--- config.mk ---
export PLATFORM = asap7
export DESIGN_NAME = color_classifier_array
export DESIGN_NICKNAME = d
export VERILOG_FILES = /design/src/rtl/color_pkg.sv /design/src/rtl/color_channel.sv /design/src/rtl/color_classifier_array.sv
export SDC_FILE = /design/constraint.sdc
export NUM_CORES = 1
export LEC_CHECK = 0
export BUFFER_PORTS_ARGS = -buffer_cell BUFx2_ASAP7_75t_R
export CAP_MARGIN = 20
export CORE_ASPECT_RATIO = 0.6
export CORE_UTILIZATION = 41
export CORNER = TC
export CTS_CLUSTER_SIZE = 8
export DETAILED_ROUTE_END_ITERATION = 10
export PLACE_DENSITY = 0.61
export SYNTH_ARGS = -nofsm -noshare
export SYNTH_HDL_FRONTEND = slang
export SYNTH_HIERARCHICAL = 1
export SYNTH_MINIMUM_KEEP_SIZE = 0
export SYNTH_SLANG_ARGS = --single-unit
--- constraint.sdc ---
# times in ps, capacitances in fF
create_clock -name clkus -period 1380 [get_ports clkus]
set_input_delay 207 -clock clkus [delete_from_list [all_inputs] [get_ports clkus]]
set_output_delay 207 -clock clkus [all_outputs]
set_load 1 [all_outputs]
--- src/rtl/color_pkg.sv ---
// Shared codes, phase encoding and sequencer step for the colour front end.
package color_pkg;

  typedef enum logic [1:0] {
    PH_R    = 2'd0,
    PH_G    = 2'd1,
    PH_B    = 2'd2,
    PH_CALC = 2'd3
  } phase_e;

  // {S2,S3} filter-select codes
  localparam logic [1:0] SELECT_R   = 2'b00;
  localparam logic [1:0] SELECT_G   = 2'b11;
  localparam logic [1:0] SELECT_B   = 2'b01;
  localparam logic [1:0] SELECT_OFF = 2'b11;

  localparam logic [1:0] COLOR_NONE  = 2'd0;
  localparam logic [1:0] COLOR_RED   = 2'd1;
  localparam logic [1:0] COLOR_GREEN = 2'd2;
  localparam logic [1:0] COLOR_BLUE  = 2'd3;

  function automatic phase_e next_phase(input phase_e ph);
    case (ph)
      PH_R:    return PH_G;
      PH_G:    return PH_B;
      PH_B:    return PH_CALC;
      default: return PH_R;
    endcase
  endfunction

endpackage

--- src/rtl/color_channel.sv ---
// One sensor channel: wave sync, gated edge counting, dominance classifier,
// frame stability filter and enable-change tracking.
module color_channel
  import color_pkg::*;
#(
  parameter int unsigned PH_W      = 11,
  parameter int unsigned PERIOD_US = 2000,
  parameter int unsigned SETTLE_US = 100,
  parameter int unsigned CNT_W     = 10,
  parameter int unsigned MIN_CNT   = 16,
  parameter int unsigned RATIO_SH  = 2,
  parameter int unsigned STABLE_N  = 2
) (
  input  logic               clkus,
  input  logic               rst_n,
  input  logic               wave,
  input  logic               en,
  input  phase_e             phase,
  input  logic [PH_W-1:0]    cnt,
  output logic [1:0]         color,
  output logic               color_valid,
  output logic [3*CNT_W-1:0] counts
);

  localparam int unsigned STAB_W = $clog2(STABLE_N + 1);

  typedef logic [CNT_W-1:0] cnt_t;

  logic [2:0]        sync_q, sync_d;
  cnt_t              r_q, r_d, g_q, g_d, b_q, b_d;
  logic [STAB_W-1:0] stab_q, stab_d;
  logic [1:0]        last_q, last_d, color_q, color_d, class_c;
  logic              valid_q, valid_d, frame_ok_q, frame_ok_d, en_prev_q, en_prev_d;
  logic              calc_c, calc_start_c, clear_c, frame_start_c, count_c, en_chg_c;

  // x wins only if its count minus the margin strictly beats both others
  function automatic logic dominates(input cnt_t x, input cnt_t y, input cnt_t z);
    cnt_t m;
    m = x - (x >> RATIO_SH);
    return (x >= CNT_W'(MIN_CNT)) && (m > y) && (m > z);
  endfunction

  always_comb begin
    calc_c        = (phase == PH_CALC);
    calc_start_c  = calc_c && (cnt == '0);
    clear_c       = calc_c && (cnt == PH_W'(PERIOD_US - 1));
    frame_start_c = (phase == PH_R) && (cnt == '0);
    en_chg_c      = en ^ en_prev_q;
    count_c       = sync_q[1] && !sync_q[2] && en && !calc_c && (cnt >= PH_W'(SETTLE_US));
  end

  always_comb begin
    class_c = COLOR_NONE;
    if (dominates(r_q, g_q, b_q))      class_c = COLOR_RED;
    else if (dominates(g_q, r_q, b_q)) class_c = COLOR_GREEN;
    else if (dominates(b_q, r_q, g_q)) class_c = COLOR_BLUE;
  end

  // sync pipe and saturating per-colour counters; clear beats a coincident edge
  always_comb begin
    sync_d = {sync_q[1:0], wave};
    r_d    = r_q;
    g_d    = g_q;
    b_d    = b_q;
    if (clear_c) begin
      r_d = '0;
      g_d = '0;
      b_d = '0;
    end else if (count_c) begin
      case (phase)
        PH_R:    if (r_q != '1) r_d = r_q + 1'b1;
        PH_G:    if (g_q != '1) g_d = g_q + 1'b1;
        PH_B:    if (b_q != '1) b_d = b_q + 1'b1;
        default: ;
      endcase
    end
  end

  // a frame whose enable moved is not classified; re-armed at each frame start
  always_comb begin
    stab_d     = stab_q;
    last_d     = last_q;
    color_d    = color_q;
    valid_d    = 1'b0;
    en_prev_d  = en;
    frame_ok_d = frame_ok_q;
    if (frame_start_c)  frame_ok_d = 1'b1;
    else if (en_chg_c)  frame_ok_d = 1'b0;
    if (calc_c && !en) begin
      color_d = COLOR_NONE;
      stab_d  = '0;
    end else if (calc_start_c && frame_ok_q && !en_chg_c) begin
      valid_d = 1'b1;
      if (class_c == last_q) begin
        if (stab_q < STAB_W'(STABLE_N)) stab_d = stab_q + 1'b1;
      end else begin
        stab_d = STAB_W'(1);
        last_d = class_c;
      end
      if (stab_d == STAB_W'(STABLE_N)) color_d = class_c;
    end
  end

  always_ff @(posedge clkus) begin
    if (!rst_n) begin
      sync_q     <= '0;
      r_q        <= '0;
      g_q        <= '0;
      b_q        <= '0;
      stab_q     <= '0;
      last_q     <= COLOR_NONE;
      color_q    <= COLOR_NONE;
      valid_q    <= 1'b0;
      frame_ok_q <= 1'b1;
      en_prev_q  <= 1'b0;
    end else begin
      sync_q     <= sync_d;
      r_q        <= r_d;
      g_q        <= g_d;
      b_q        <= b_d;
      stab_q     <= stab_d;
      last_q     <= last_d;
      color_q    <= color_d;
      valid_q    <= valid_d;
      frame_ok_q <= frame_ok_d;
      en_prev_q  <= en_prev_d;
    end
  end

  assign color       = color_q;
  assign color_valid = valid_q;
  assign counts      = {r_q, g_q, b_q};

endmodule

--- src/rtl/color_classifier_array.sv ---
// Multi-channel colour sensor front end: shared R/G/B/CALC sequencer,
// filter-select and LED drive, per-channel classifiers and a debug count tap.
module color_classifier_array
  import color_pkg::*;
#(
  parameter int unsigned N_CH      = 2,
  parameter int unsigned PERIOD_US = 2000,
  parameter int unsigned SETTLE_US = 100,
  parameter int unsigned CNT_W     = 10,
  parameter int unsigned MIN_CNT   = 16,
  parameter int unsigned RATIO_SH  = 2,
  parameter int unsigned STABLE_N  = 2,
  localparam int unsigned DBG_W    = (N_CH > 1) ? $clog2(N_CH) : 1
) (
  input  logic                 clkus,
  input  logic                 rst_n,
  input  logic [N_CH-1:0]      wave,
  input  logic [N_CH-1:0]      en,
  output logic [2*N_CH-1:0]    sel,
  output logic [N_CH-1:0]      led,
  output logic [2*N_CH-1:0]    color,
  output logic [N_CH-1:0]      color_valid,
  output logic [3*CNT_W-1:0]   raw_cnt,
  input  logic [DBG_W-1:0]     dbg_ch
);

  localparam int unsigned PH_W = $clog2(PERIOD_US);

  phase_e             phase_q, phase_d;
  logic [PH_W-1:0]    cnt_q, cnt_d;
  logic [2*N_CH-1:0]  sel_q, sel_d;
  logic [N_CH-1:0]    led_q, led_d;
  logic [3*CNT_W-1:0] raw_q, raw_d;
  logic [3*CNT_W-1:0] ch_cnt [N_CH];

  always_comb begin
    phase_d = phase_q;
    cnt_d   = cnt_q + 1'b1;
    if (cnt_q == PH_W'(PERIOD_US - 1)) begin
      cnt_d   = '0;
      phase_d = next_phase(phase_q);
    end
  end

  // filter select follows the phase one cycle late; CALC keeps the blue code
  always_comb begin
    led_d = en;
    sel_d = sel_q;
    for (int unsigned i = 0; i < N_CH; i++) begin
      if (!en[i]) begin
        sel_d[2*i +: 2] = SELECT_OFF;
      end else begin
        case (phase_q)
          PH_R:    sel_d[2*i +: 2] = SELECT_R;
          PH_G:    sel_d[2*i +: 2] = SELECT_G;
          PH_B:    sel_d[2*i +: 2] = SELECT_B;
          default: sel_d[2*i +: 2] = sel_q[2*i +: 2];
        endcase
      end
    end
  end

  always_comb begin
    raw_d = raw_q;
    if (phase_q == PH_CALC && cnt_q == '0) begin
      raw_d = '0;
      for (int unsigned i = 0; i < N_CH; i++) begin
        if (dbg_ch == DBG_W'(i)) raw_d = ch_cnt[i];
      end
    end
  end

  always_ff @(posedge clkus) begin
    if (!rst_n) begin
      phase_q <= PH_R;
      cnt_q   <= '0;
      sel_q   <= {N_CH{SELECT_OFF}};
      led_q   <= '0;
      raw_q   <= '0;
    end else begin
      phase_q <= phase_d;
      cnt_q   <= cnt_d;
      sel_q   <= sel_d;
      led_q   <= led_d;
      raw_q   <= raw_d;
    end
  end

  assign sel     = sel_q;
  assign led     = led_q;
  assign raw_cnt = raw_q;

  for (genvar gi = 0; gi < N_CH; gi++) begin : g_ch
    color_channel #(
      .PH_W      (PH_W),
      .PERIOD_US (PERIOD_US),
      .SETTLE_US (SETTLE_US),
      .CNT_W     (CNT_W),
      .MIN_CNT   (MIN_CNT),
      .RATIO_SH  (RATIO_SH),
      .STABLE_N  (STABLE_N)
    ) u_ch (
      .clkus       (clkus),
      .rst_n       (rst_n),
      .wave        (wave[gi]),
      .en          (en[gi]),
      .phase       (phase_q),
      .cnt         (cnt_q),
      .color       (color[2*gi +: 2]),
      .color_valid (color_valid[gi]),
      .counts      (ch_cnt[gi])
    );
  end

endmodule

* Yosys cells after proc, flatten, opt, wreduce, memory -nomap -nowiden *
Index checks and enable logic that the tools add are counted.
W data, S select, Z words.

cells by class
  bitwise gates (word level) = 7
  equality and inequality tests = 14
  muxes and demuxes = 19
  $add $sub $neg = 15
  order comparisons = 21
  reductions and logical operators = 56

operator list
  kind                     count
  $gt A10 B10 Y1           12
  $add A10 B1 Y10 const B  6
  $ge A10 B5 Y1 const B    6
  $ne A10 B10 Y1 const B   6
  $sub A10 B8 Y10          6
  $mux W30                 1
  $logic_and A1 B1 Y1      29
  $mux W2                  14
  $reduce_and A3 Y1        8
  $pmux W2 S3              2
  $add A11 B1 Y11 const B  1
  $eq A11 B11 Y1 const B   1
  $ge A11 B7 Y1 const B    1
  $logic_not A11 Y1        1
  $reduce_or A2 Y1         5
  $eq A2 B2 Y1 const B     4
  $reduce_and A2 Y1        4
  $logic_not A1 Y1         7
  $not A1 Y1               5
  $add A2 B1 Y2 const B    2
  $eq A2 B2 Y1             2
  $lt A2 B2 Y1 const B     2
  $reduce_bool A3 Y1       1
  $eq A2 B1 Y1 const B     1
  other kinds (3)          5

storage, ports and cells
  input port bits = 7
  bits in registers = 133
  logic and storage cells = 158
  output and inout port bits = 42

* Depth between registers and ports, before layout *
Gate-level depths: netlist of the first run.

  depth after elaboration = 13
  mapped depth = 18
  gate-level depth less buffers = 16

* Cells and area by module *
Netlist of the first run, hierarchy kept.

modules (own cells, without submodules)
  module                         seq. area each (um^2)  cells each  area an instance (um^2)  times used
  color_channel at g_ch[1].u_ch  12.247                 791         92.831                   1
  color_channel at g_ch[0].u_ch  12.247                 752         88.442                   1
  color_classifier_array         14.288                 292         34.861                   1

* Worst setup path after synthesis of the first run *
Ideal clock, no wire load.

  path type = flip-flop to flip-flop
  from = register g_ch[0].u_ch.r_q[2]
  to = register g_ch[0].u_ch.color_q[0]
  path buffers = 1
  data required time = 1,359.9 ps
  library setup time = 20.1 ps
  stages on the path, launching flop included = 18
  slack = 800.7 ps
  arrival time = 559.1 ps
  period minus slack after synthesis = 579.3 ps
  cells stage by stage = DFFHQNx1 BUFx3 INVx2 AND2x2 FAx1 OR2x2 AOI221x1 OR4x1 AO32x1 XNOR2x2 OAI22x1 AO222x2 OA211x2 AO21x1 AO32x1 XOR2x2 AO31x2 OA211x2

between the ends
  cells in the longest elaborated chain, start to end = 12
  elaborated cells on any way between the ends = 21
  those cells by class = add/sub (1); order compare (5); eq/ne (2); mux (6); reduce/logical (7)

RTL lines
  item                                                     RTL line              source
  from (decl)                                              color_channel.sv:30   cnt_t r_q, r_d, g_q, g_d, b_q, b_d;
  from (signal assigned)                                   color_channel.sv:118  r_q <= r_d;
  branches (longest 5 deep; another with $sub A10 B8 Y10)  n/a
  $mux W2 *                                                color_channel.sv:54   if (dominates(r_q, g_q, b_q)) class_c = COLOR_RED;
  $eq A2 B2 Y1                                             color_channel.sv:94   if (class_c == last_q) begin
  $mux W2                                                  color_channel.sv:94
  $mux W2                                                  color_channel.sv:92   end else if (calc_start_c && frame_ok_q && !en_chg_c) begin
  $mux W2                                                  color_channel.sv:89   if (calc_c && !en) begin
  $eq A2 B2 Y1                                             color_channel.sv:100  if (stab_d == STAB_W'(STABLE_N)) color_d = class_c;
  $reduce_and A2 Y1 (no line)                              n/a
  to (signal assigned)                                     color_channel.sv:123  color_q <= color_d;
  to (decl)                                                color_channel.sv:32   logic [1:0] last_q, last_d, color_q, color_d, class_c;

Every way passes the cells marked *. The select of a mux whose other input is x is not followed.
A chain may end at the register's enable or synchronous reset.

* Worst setup path in the final report of the first run *
  from = register g_ch[1].u_ch.g_q[3]
  to = register g_ch[1].u_ch.color_q[0]

between the ends
  cells in the longest elaborated chain, start to end = 12
  elaborated cells on any way between the ends = 20
  those cells by class = add/sub (1); order compare (5); eq/ne (2); mux (6); reduce/logical (6)

RTL lines
  item                               RTL line              source
  from (decl)                        color_channel.sv:30
  from (signal assigned)             color_channel.sv:119  g_q <= g_d;
  $sub A10 B8 Y10                    color_channel.sv:39   m = x - (x >> RATIO_SH);
  $gt A10 B10 Y1                     color_channel.sv:40   return (x >= CNT_W'(MIN_CNT)) && (m > y) && (m > z);
  $logic_and A1 B1 Y1 (2 in series)  color_channel.sv:40
  $mux W2                            color_channel.sv:55   else if (dominates(g_q, r_q, b_q)) class_c = COLOR_GREEN;
  $mux W2 *                          color_channel.sv:54
  $eq A2 B2 Y1                       color_channel.sv:94
  $mux W2                            color_channel.sv:94
  $mux W2                            color_channel.sv:92
  $mux W2                            color_channel.sv:89
  $eq A2 B2 Y1                       color_channel.sv:100
  $reduce_and A2 Y1 (no line)        n/a
  to (signal assigned)               color_channel.sv:123
  to (decl)                          color_channel.sv:32

Every way passes the cells marked *; elsewhere a longest branch is shown, timed or not. The select of a mux whose other input is x is not followed.

==> results.json, run 1 <==
{
  "outcome": "complete, no violations",
  "grt_max_degree": 60,
  "drt_pass1_iterations": 4,
  "layout.cells.non_filler": 1931,
  "num_rows": 65,
  "initialDrtViolationCount": 586,
  "hold_buffers": 0,
  "layout-drive-gt1-share_pct": 39.1,
  "wirelength_um": 5810,
  "hold_viol": 0,
  "ir_drop_v": 0.00115,
  "setup-tns-final_ps": 0,
  "avgSynthCellArea_sq_um": 0.118,
  "layout_commonest_cell": "XNOR2x2",
  "clock_latency_ps": 84,
  "grt_pass1_wl_um": 8510,
  "num_io_pins": 49,
  "cp_max_fo": 26,
  "die_height_um": 19.8,
  "syn_nets": 1848,
  "ys_seq_elements": 133,
  "clockRootBuffer": "BUFx8",
  "clock_path_buffers": 2,
  "initial_core_util_pct": 41.6,
  "vias": 17400,
  "finalSetupViolations": 0,
  "yosysWarnings": 34,
  "maxSlewViolCount": 0,
  "ys.flop_type": "DFFHQNx1",
  "power_frac_comb_pct": 3.3,
  "hold_path.class": "reg2reg",
  "layout_setup_ws_ps": 624,
  "final_util_pct": 42.5,
  "synth_async_sr_flop_share_pct": 0,
  "max-cap-violations": 0,
  "critPathKind": "reg2reg",
  "die_x_um": 31.6,
  "cts.sinks": 133,
  "grt_usage_pct": 10.9,
  "rsz0062_at_grt": "false",
  "finalWeightedCongestion": 0.639,
  "wl_m2_um": 2540,
  "powerDensity_mw_per_mm2": 1350,
  "cts_resized": 0,
  "area_delta_synth_final_pct": 2.13,
  "cp-end-kind": "flop",
  "finClkSkew_ps": 8.07,
  "p_leak_nw": 261,
  "power_frac_seq_pct": 39.2,
  "dp_cells": 1900,
  "pwr-share-clk_pct": 57.6,
  "syn_area_sq_um": 216,
  "switching_share_pct": 23.7,
  "wl_m4_um": 906,
  "numCtsBuffers": 17,
  "wl_m3_um": 2300,
  "switchingPower_w": 0.0000705,
  "worst_pin_slew_ps": 249,
  "synth_cells": 1835,
  "htree_levels": 4,
  "fmax_mhz": 1320,
  "total_power_w": 0.000297,
  "final_cell_mix": "XNOR2x2, INVx1, DFFHQNx1, AND2x2, NAND2x1",
  "dieArea_sq_um": 626,
  "core-area_sq_um": 519,
  "vias_per_cell": 8.99,
  "grt_pass1_vias": 14500,
  "nNetsFinal": 1769,
  "p_int_w": 0.000226,
  "period_needed_ps": 756,
  "clk_pin_slew_ps": 14,
  "hpwlAfterDp_um": 4290,
  "arrival_ps": 822,
  "maxSlewHeadroom_pct": 22.3,
  "cp.required_ps": 1446,
  "cts_setup_buffers": 0,
  "n_antenna_cell": 0,
  "synth_seq_area_share_pct": 17.9,
  "post-place-ws_ps": 649,
  "port_buffers": 48,
  "grt-ovfl-total": 0,
  "wl_per_cell_um": 3.01,
  "crit_path_start_kind": "flop",
  "yosysUniqueCellTypes": 49,
  "drc": 0,
  "cts_tree": "done",
  "finalCritPeriodShare_pct": 54.8,
  "ant_nets": 0
}
==> power by group through the flow <==
stage / clock network [W] / logic, W / registers (W)
2_1_floorplan: 0 / 0.00000841 / 0.000120
5_1_grt: 0.000177 / 0.0000103 / 0.000116
3_3_place_gp: 0 / 0.00000967 / 0.000120
3_5_place_dp: 0 / 0.00000972 / 0.000120
6_report: 0.000171 / 0.00000969 / 0.000116
4_1_cts: 0.000173 / 0.00000974 / 0.000116
==> worst max-delay path, stage by stage (launching register included) <==
cell,delay (ps)
DFFHQNx1,139
INVx1,108
FAx1,83
XNOR2x2,43
XNOR2x2,41
AND2x2,23
OR5x1,54
AO21x1,25
AO221x1,29
AO32x1,35
AO221x1,31
AND4x1,29
OAI21x1,20
AND5x1,44
OA21x2,24
==> per-layer routing <==
layer | GRT usage, % | up-vias | share of wire [%]
M5 | 1.44 | 2 | 1.2
M2 | 29.1 | 9553 | 44
M3 | 17.3 | 1387 | 39
M6 | 0 | 0 | 0
M7 | 0 | - | 0
M1 | - | 6339 | -
M4 | 5.90 | 84 | 16
==> Yosys cell counts (13+ instances only) <==
master	count	area [sq um]
AND3x1	90	7.87
OA21x2	53	5.41
DFFHQNx1	133	38.8
AO22x1	22	2.89
OR4x1	50	5.10
NOR3x1	15	2.41
OR2x2	53	4.64
AO32x1	25	2.92
NOR2x1	38	3.32
OR3x1	116	10.1
AO221x1	20	2.92
AO211x2	14	3.27
BUFx3	17	1.49
MAJx2	40	5.25
INVx2	20	1.17
INVx1	139	6.08
OAI21x1	37	4.32
NAND2x1	128	11.2
XOR2x2	31	4.97
AND2x2	129	11.3
AOI21x1	27	3.15
OR5x1	13	1.52
AND4x1	41	4.18
XNOR2x2	143	22.9
OA211x2	85	9.91
BUFx2	120	8.75
AO21x1	111	9.71
BUFx6f	14	2.04
==> final timing paths <==
check | start | endpoint | slack, ps | cells past startpoint
worst max-delay path | g_ch[1].u_ch/g_q[3] | g_ch[1].u_ch/color[0] | 624 | 14
worst min register to register | g_ch[0].u_ch/sync_q[1] | g_ch[0].u_ch/sync_q[2] | 59 | 2
worst min-delay path | g_ch[0].u_ch/sync_q[1] | g_ch[0].u_ch/sync_q[2] | 59 | 2
worst max register to register | g_ch[1].u_ch/g_q[3] | g_ch[1].u_ch/color[0] | 624 | 14
==> cells by family (layout without fill, tap and decap cells) <==
kind of cell    after synthesis  after routing  share of synthesized area (%)
compound gates              465            465                           26.4
xor+xnor                    179            179                           13.3
fa+ha+maj                    46             46                           3.00
buf+inv                     314            247                           9.20
flops                       133            133                           17.9
simple gates                698            698                           30.1
==> stage by stage <==
step | hold WS (ps) | area (sq um)
after floorplan | 60.3 | 216
after global placement | 60.4 | 213
after detailed placement | 61.1 | 213
after CTS | 59.6 | 221
after global routing | 61.6 | 221
final | 58.7 | 221
==> cell type report <==
cell class | instances | area [sq um]
clock buffer | 21 | 6.59
clock inverter | 10 | 1.59
multi-input combinational | 1388 | 157
fill | 2591 | 299
sequential | 133 | 38.8
timing repair buffer | 53 | 3.94
tap | 163 | 4.75
inverter | 163 | 7.61
==> state kept, by name, indices dropped and copies added (netlist names), 4 cells and up <==
register / cells
raw_cnt: 30
g_ch.u_ch/b_q: 20
g_ch.u_ch/g_q: 20
g_ch.u_ch/r_q: 20
cnt_q: 11
g_ch.u_ch/sync_q: 6
g_ch.u_ch/color: 4
g_ch.u_ch/last_q: 4
g_ch.u_ch/stab_q: 4
sel: 4
Power figures use the tool's default switching activity.
==> inputs of run 2 (changes only) <==
--- a/config.mk
+++ b/config.mk
@@ -12,7 +12,7 @@
 export CORNER = TC
 export CTS_CLUSTER_SIZE = 8
 export DETAILED_ROUTE_END_ITERATION = 10
-export PLACE_DENSITY = 0.61
+export PLACE_DENSITY = 0.63
 export SYNTH_ARGS = -nofsm -noshare
 export SYNTH_HDL_FRONTEND = slang
 export SYNTH_HIERARCHICAL = 1
==> constraint.sdc (replaced) <==
# times in ps, capacitances in fF
create_clock -name clkus -period 670 [get_ports clkus]
set_input_delay 100.5 -clock clkus [delete_from_list [all_inputs] [get_ports clkus]]
set_output_delay 100.5 -clock clkus [all_outputs]
set_load 1 [all_outputs]
==> results.json, run 2 (same netlist as run 1, synthesis figures left out) <==
{
  "area_delta_synth_final_pct": 5.46,
  "rsz0062_at_grt": "false",
  "finClkSkew_ps": 10.4,
  "cts_resized": 0,
  "arrival_ps": 686,
  "grt_pass1_wl_um": 8580,
  "worst_pin_slew_ps": 249,
  "fmax_mhz": 1620,
  "drc": 0,
  "max-cap-violations": 0,
  "die_x_um": 31.6,
  "vias_per_cell": 8.85,
  "outcome": "complete, no violations",
  "port_buffers": 48,
  "final_cell_mix": "XNOR2x2, INVx1, DFFHQNx1, AND2x2, NAND2x1",
  "numCtsBuffers": 17,
  "dieArea_sq_um": 626,
  "largest_reg_flops": 30,
  "grt-ovfl-total": 0,
  "initial_core_util_pct": 41.6,
  "hold_viol": 0,
  "die_height_um": 19.8,
  "cp_max_fo": 12,
  "wirelength_um": 5880,
  "clock_latency_ps": 84,
  "layout_commonest_cell": "XNOR2x2",
  "multiInputGateArea_sq_um": 157,
  "p_leak_nw": 275,
  "cts_tree": "done",
  "num-fill-cells": 2580,
  "vias": 17700,
  "finalCritPeriodShare_pct": 92.3,
  "cts.sinks": 133,
  "num_rows": 65,
  "grt_usage_pct": 11.1,
  "register_area_sq_um": 38.8,
  "clk_pin_slew_ps": 14,
  "final_util_pct": 43.9,
  "ir_drop_v": 0.00240,
  "maxSlewViolCount": 0,
  "hpwlAfterDp_um": 4480,
  "finalSetupViolations": 0,
  "clock_path_buffers": 2,
  "core-area_sq_um": 519,
  "ant_nets": 0,
  "finalWeightedCongestion": 0.663,
  "setup-tns-final_ps": 0,
  "cp.required_ps": 737,
  "period_needed_ps": 618,
  "cts_setup_buffers": 0,
  "num_io_pins": 49,
  "clockRootBuffer": "BUFx8",
  "wl_per_cell_um": 2.94,
  "htree_levels": 4,
  "powerDensity_mw_per_mm2": 2680,
  "hold_path.class": "in2reg",
  "initialDrtViolationCount": 603,
  "drt_pass1_iterations": 4,
  "layout-drive-gt1-share_pct": 41.4,
  "nNetsFinal": 1837,
  "n_antenna_cell": 0,
  "grt_max_degree": 40,
  "cp-end-kind": "flop",
  "grt_pass1_vias": 14600,
  "hold_buffers": 0,
  "crit_path_start_kind": "flop",
  "critPathKind": "reg2reg",
  "maxSlewHeadroom_pct": 22.3
}
[run 2: cell count changes in the layout (fill, tap and decap cells not counted), sizes merged]
| cell | previous run | this run |
|---|---|---|
| INV | 171 | 167 |
| CKINVDC | 2 | 8 |
| BUF | 74 | 141 |
[run 2: final timing paths]
path                                        startpoint  depth (start not counted)                      to  slack [ps]
worst max-delay path               g_ch[1].u_ch/b_q[5]                         13   g_ch[1].u_ch/color[0]          52
worst min-delay path                           wave[1]                          2  g_ch[1].u_ch/sync_q[0]          36
worst max register to register     g_ch[1].u_ch/b_q[5]                         13   g_ch[1].u_ch/color[0]          52
worst min register to register  g_ch[0].u_ch/sync_q[0]                          2  g_ch[0].u_ch/sync_q[1]          56
[run 2: layout make-up]
cell class                      instances  share of cell area, %
Inverter                              163                   3.34
Multi-Input combinational cell       1388                   69.1
Clock inverter                         12                   1.35
Sequential cell                       133                   17.0
Tap cell                              163                   2.09
Timing Repair Buffer                  121                   4.36
Clock buffer                           20                   2.76
[run 2: stage by stage]
| stage | power (W) | instance area (sq um) | instances | setup slack (ps) | hold WS, ps |
|---|---|---|---|---|---|
| finish | 0.000611 | 228 | 2000 | 51.6 | 36.1 |
| global route | 0.000625 | 228 | 2000 | 34.5 | 30.9 |
| CTS | 0.000615 | 228 | 2000 | 50.2 | 32.4 |
| detailed placement | 0.000266 | 219 | 1968 | 58.7 | 61.2 |
| global placement | 0.000266 | 219 | 1968 | 69.7 | 60.7 |
| floorplan | 0.000263 | 216 | 1835 | 90.7 | 60.3 |
[run 2: routing by layer]
metal	track usage, %	wire length, um
M7	0	0
M6	0	11
M5	1.38	76
M4	5.83	998
M3	17.6	2310
M2	29.8	2480
[run 2: worst max-delay path: stages, from the launching register on]
cell	delay [ps]
DFFHQNx1	101
BUFx3	50
INVx2	30
AO221x1	47
AO21x1	36
AND3x1	23
OR4x1	50
AND2x2	28
OR4x1	33
OA211x2	38
OA211x2	50
OAI21x1	31
AND5x1	50
OA21x2	25
[run 2: where the power goes]
part | switching [W] | internal [W] | leakage (nW)
combinational | 0.0000131 | 0.00000645 | 234
clock | 0.000137 | 0.000215 | 11.8
sequential | 0.00000129 | 0.000238 | 29.2
==> inputs of run 3 (changes only) <==
--- a/config.mk
+++ b/config.mk
@@ -8,11 +8,12 @@
 export BUFFER_PORTS_ARGS = -buffer_cell BUFx2_ASAP7_75t_R
 export CAP_MARGIN = 20
 export CORE_ASPECT_RATIO = 0.6
-export CORE_UTILIZATION = 41
+export CORE_UTILIZATION = 25
 export CORNER = TC
 export CTS_CLUSTER_SIZE = 8
 export DETAILED_ROUTE_END_ITERATION = 10
-export PLACE_DENSITY = 0.63
+export PLACE_DENSITY = 0.45
+export SKIP_LAST_GASP = 1
 export SYNTH_ARGS = -nofsm -noshare
 export SYNTH_HDL_FRONTEND = slang
 export SYNTH_HIERARCHICAL = 1
==> results.json, run 3 (same netlist as run 1, synthesis figures left out) <==
{
  "outcome": "complete, no violations",
  "wirelength_um": 6660,
  "cts_resized": 0,
  "cts.sinks": 133,
  "wl_per_cell_um": 3.24,
  "num_io_pins": 49,
  "arrival_ps": 685,
  "initialDrtViolationCount": 433,
  "grt-ovfl-total": 0,
  "clock_path_buffers": 2,
  "numCtsBuffers": 17,
  "critPathBufInv": 1,
  "cp_max_fo": 6,
  "finClkSkew_ps": 15.9,
  "cpPeakStageDelay_ps": 59,
  "period_needed_ps": 612,
  "grt_pass1_vias": 14900,
  "nNetsFinal": 1841,
  "area_delta_synth_final_pct": 6.00,
  "worst_pin_slew_ps": 250,
  "placed_area_sq_um": 220,
  "cp.required_ps": 743,
  "core-area_sq_um": 860,
  "rsz0062_at_grt": "false",
  "fmax_mhz": 1630,
  "clock_latency_ps": 90,
  "cts_tree": "done",
  "grt_max_degree": 36,
  "cp-end-kind": "flop",
  "largest_reg_flops": 30,
  "cts_setup_buffers": 0,
  "htree_levels": 4,
  "ir_drop_v": 0.00216,
  "postLayoutCellArea_sq_um": 229,
  "initial_core_util_pct": 25.1,
  "port_buffers": 48,
  "n_antenna_cell": 0,
  "powerDensity_mw_per_mm2": 2580,
  "die_height_um": 24.8,
  "critPathKind": "reg2reg",
  "clockRootBuffer": "BUFx8",
  "max-cap-violations": 0,
  "hpwlAfterDp_um": 5100,
  "vias": 17700,
  "final_cell_mix": "XNOR2x2, INVx1, DFFHQNx1, AND2x2, NAND2x1",
  "crit_path_start_kind": "flop",
  "drt_pass1_iterations": 4,
  "vias_per_cell": 8.65,
  "ant_nets": 0,
  "clk_pin_slew_ps": 15,
  "dieArea_sq_um": 990,
  "p_leak_nw": 275,
  "cp_top_family": "compound AO/OA/AOI/OAI gates",
  "die_x_um": 40.0,
  "finalWeightedCongestion": 0.613,
  "drc": 0,
  "path_cells": "INVx2 -> NAND2x1 -> FAx1 -> OR2x2 -> MAJx2 -> AO21x1 -> OA21x2 -> AO21x1 -> AO22x1 -> OR4x1 -> OA211x2 -> AND2x2 -> AO32x1 -> XOR2x2 -> NAND2x1 -> OA211x2",
  "slowest_stage": "DFFHQNx1",
  "hold_viol": 0,
  "hold_buffers": 0,
  "maxSlewHeadroom_pct": 21.9,
  "layout_commonest_cell": "XNOR2x2",
  "grt_pass1_wl_um": 9500,
  "finalSetupViolations": 0,
  "num_rows": 84,
  "finalCritPeriodShare_pct": 91.3,
  "hold_path.class": "in2reg",
  "maxSlewViolCount": 0,
  "grt_usage_pct": 7.87,
  "layout-drive-gt1-share_pct": 41.6,
  "setup-tns-final_ps": 0
}
-- run 3: cell types whose count changed in the layout (fill, tap and decap cells not counted) --
cell / change
INVx5: -1
BUFx10: +1
BUFx4f: -1
INVx6: +2
BUFx3: +4
BUFx2: +1
BUFx24: -2
-- run 3: report_power, final --
part,switching (W),internal [W]
clock,0.000141,0.000191
sequential,0.00000135,0.000238
combinational,0.0000135,0.00000645
total,0.000156,0.000436
-- run 3: cell type report --
class	instances	area (sq um)
multi-input combinational	1388	157
clock buffer	19	5.58
clock inverter	13	3.21
fill	3767	631
tap	211	6.15
timing repair buffer	125	10.3
sequential	133	38.8
inverter	163	7.61
-- run 3: path summary, 6_finish.rpt --
path,startpoint,to,slack [ps],depth (start not counted)
worst max-delay path,g_ch[0].u_ch/b_q[2],g_ch[0].u_ch/stab_q[0],58,16
worst min-delay path,wave[0],g_ch[0].u_ch/sync_q[0],29,2
worst max register to register,g_ch[0].u_ch/b_q[2],g_ch[0].u_ch/stab_q[0],58,16
worst min register to register,g_ch[0].u_ch/sync_q[0],g_ch[0].u_ch/sync_q[1],56,2
-- run 3: layer usage --
metal / global-route usage, % / vias to the layer above / wire, um
M2: 21.9 / 10200 / 3290
M5: 0.815 / 0 / 48
M7: 0 / - / 0
M1: - / 6484 / -
M6: 0 / 0 / 0
M4: 3.53 / 66 / 714
M3: 12.4 / 1029 / 2600
-- run 3: through the flow --
stage	total power, W	hold slack (ps)	setup WS [ps]	utilization [%]	instances
2_1_floorplan	0.000263	60.3	90.7	-	1835
3_5_place_dp	0.000267	62.6	59.3	25.6	2020
3_3_place_gp	0.000267	62.7	71.2	25.6	2020
6_report	0.000592	29.3	58.1	26.6	2052
5_1_grt	0.000607	24.2	44.9	26.6	2052
4_1_cts	0.000599	20.7	57.8	26.6	2052
-- run 3: worst reg2reg max path, stage by stage, from the launching register on --
cell and delay (ps):
DFFHQNx1 59, INVx2 20, NAND2x1 19, FAx1 41
OR2x2 37, MAJx2 30, AO21x1 41, OA21x2 45
AO21x1 30, AO22x1 39, OR4x1 40, OA211x2 39
AND2x2 24, AO32x1 41, XOR2x2 39, NAND2x1 26
OA211x2 33
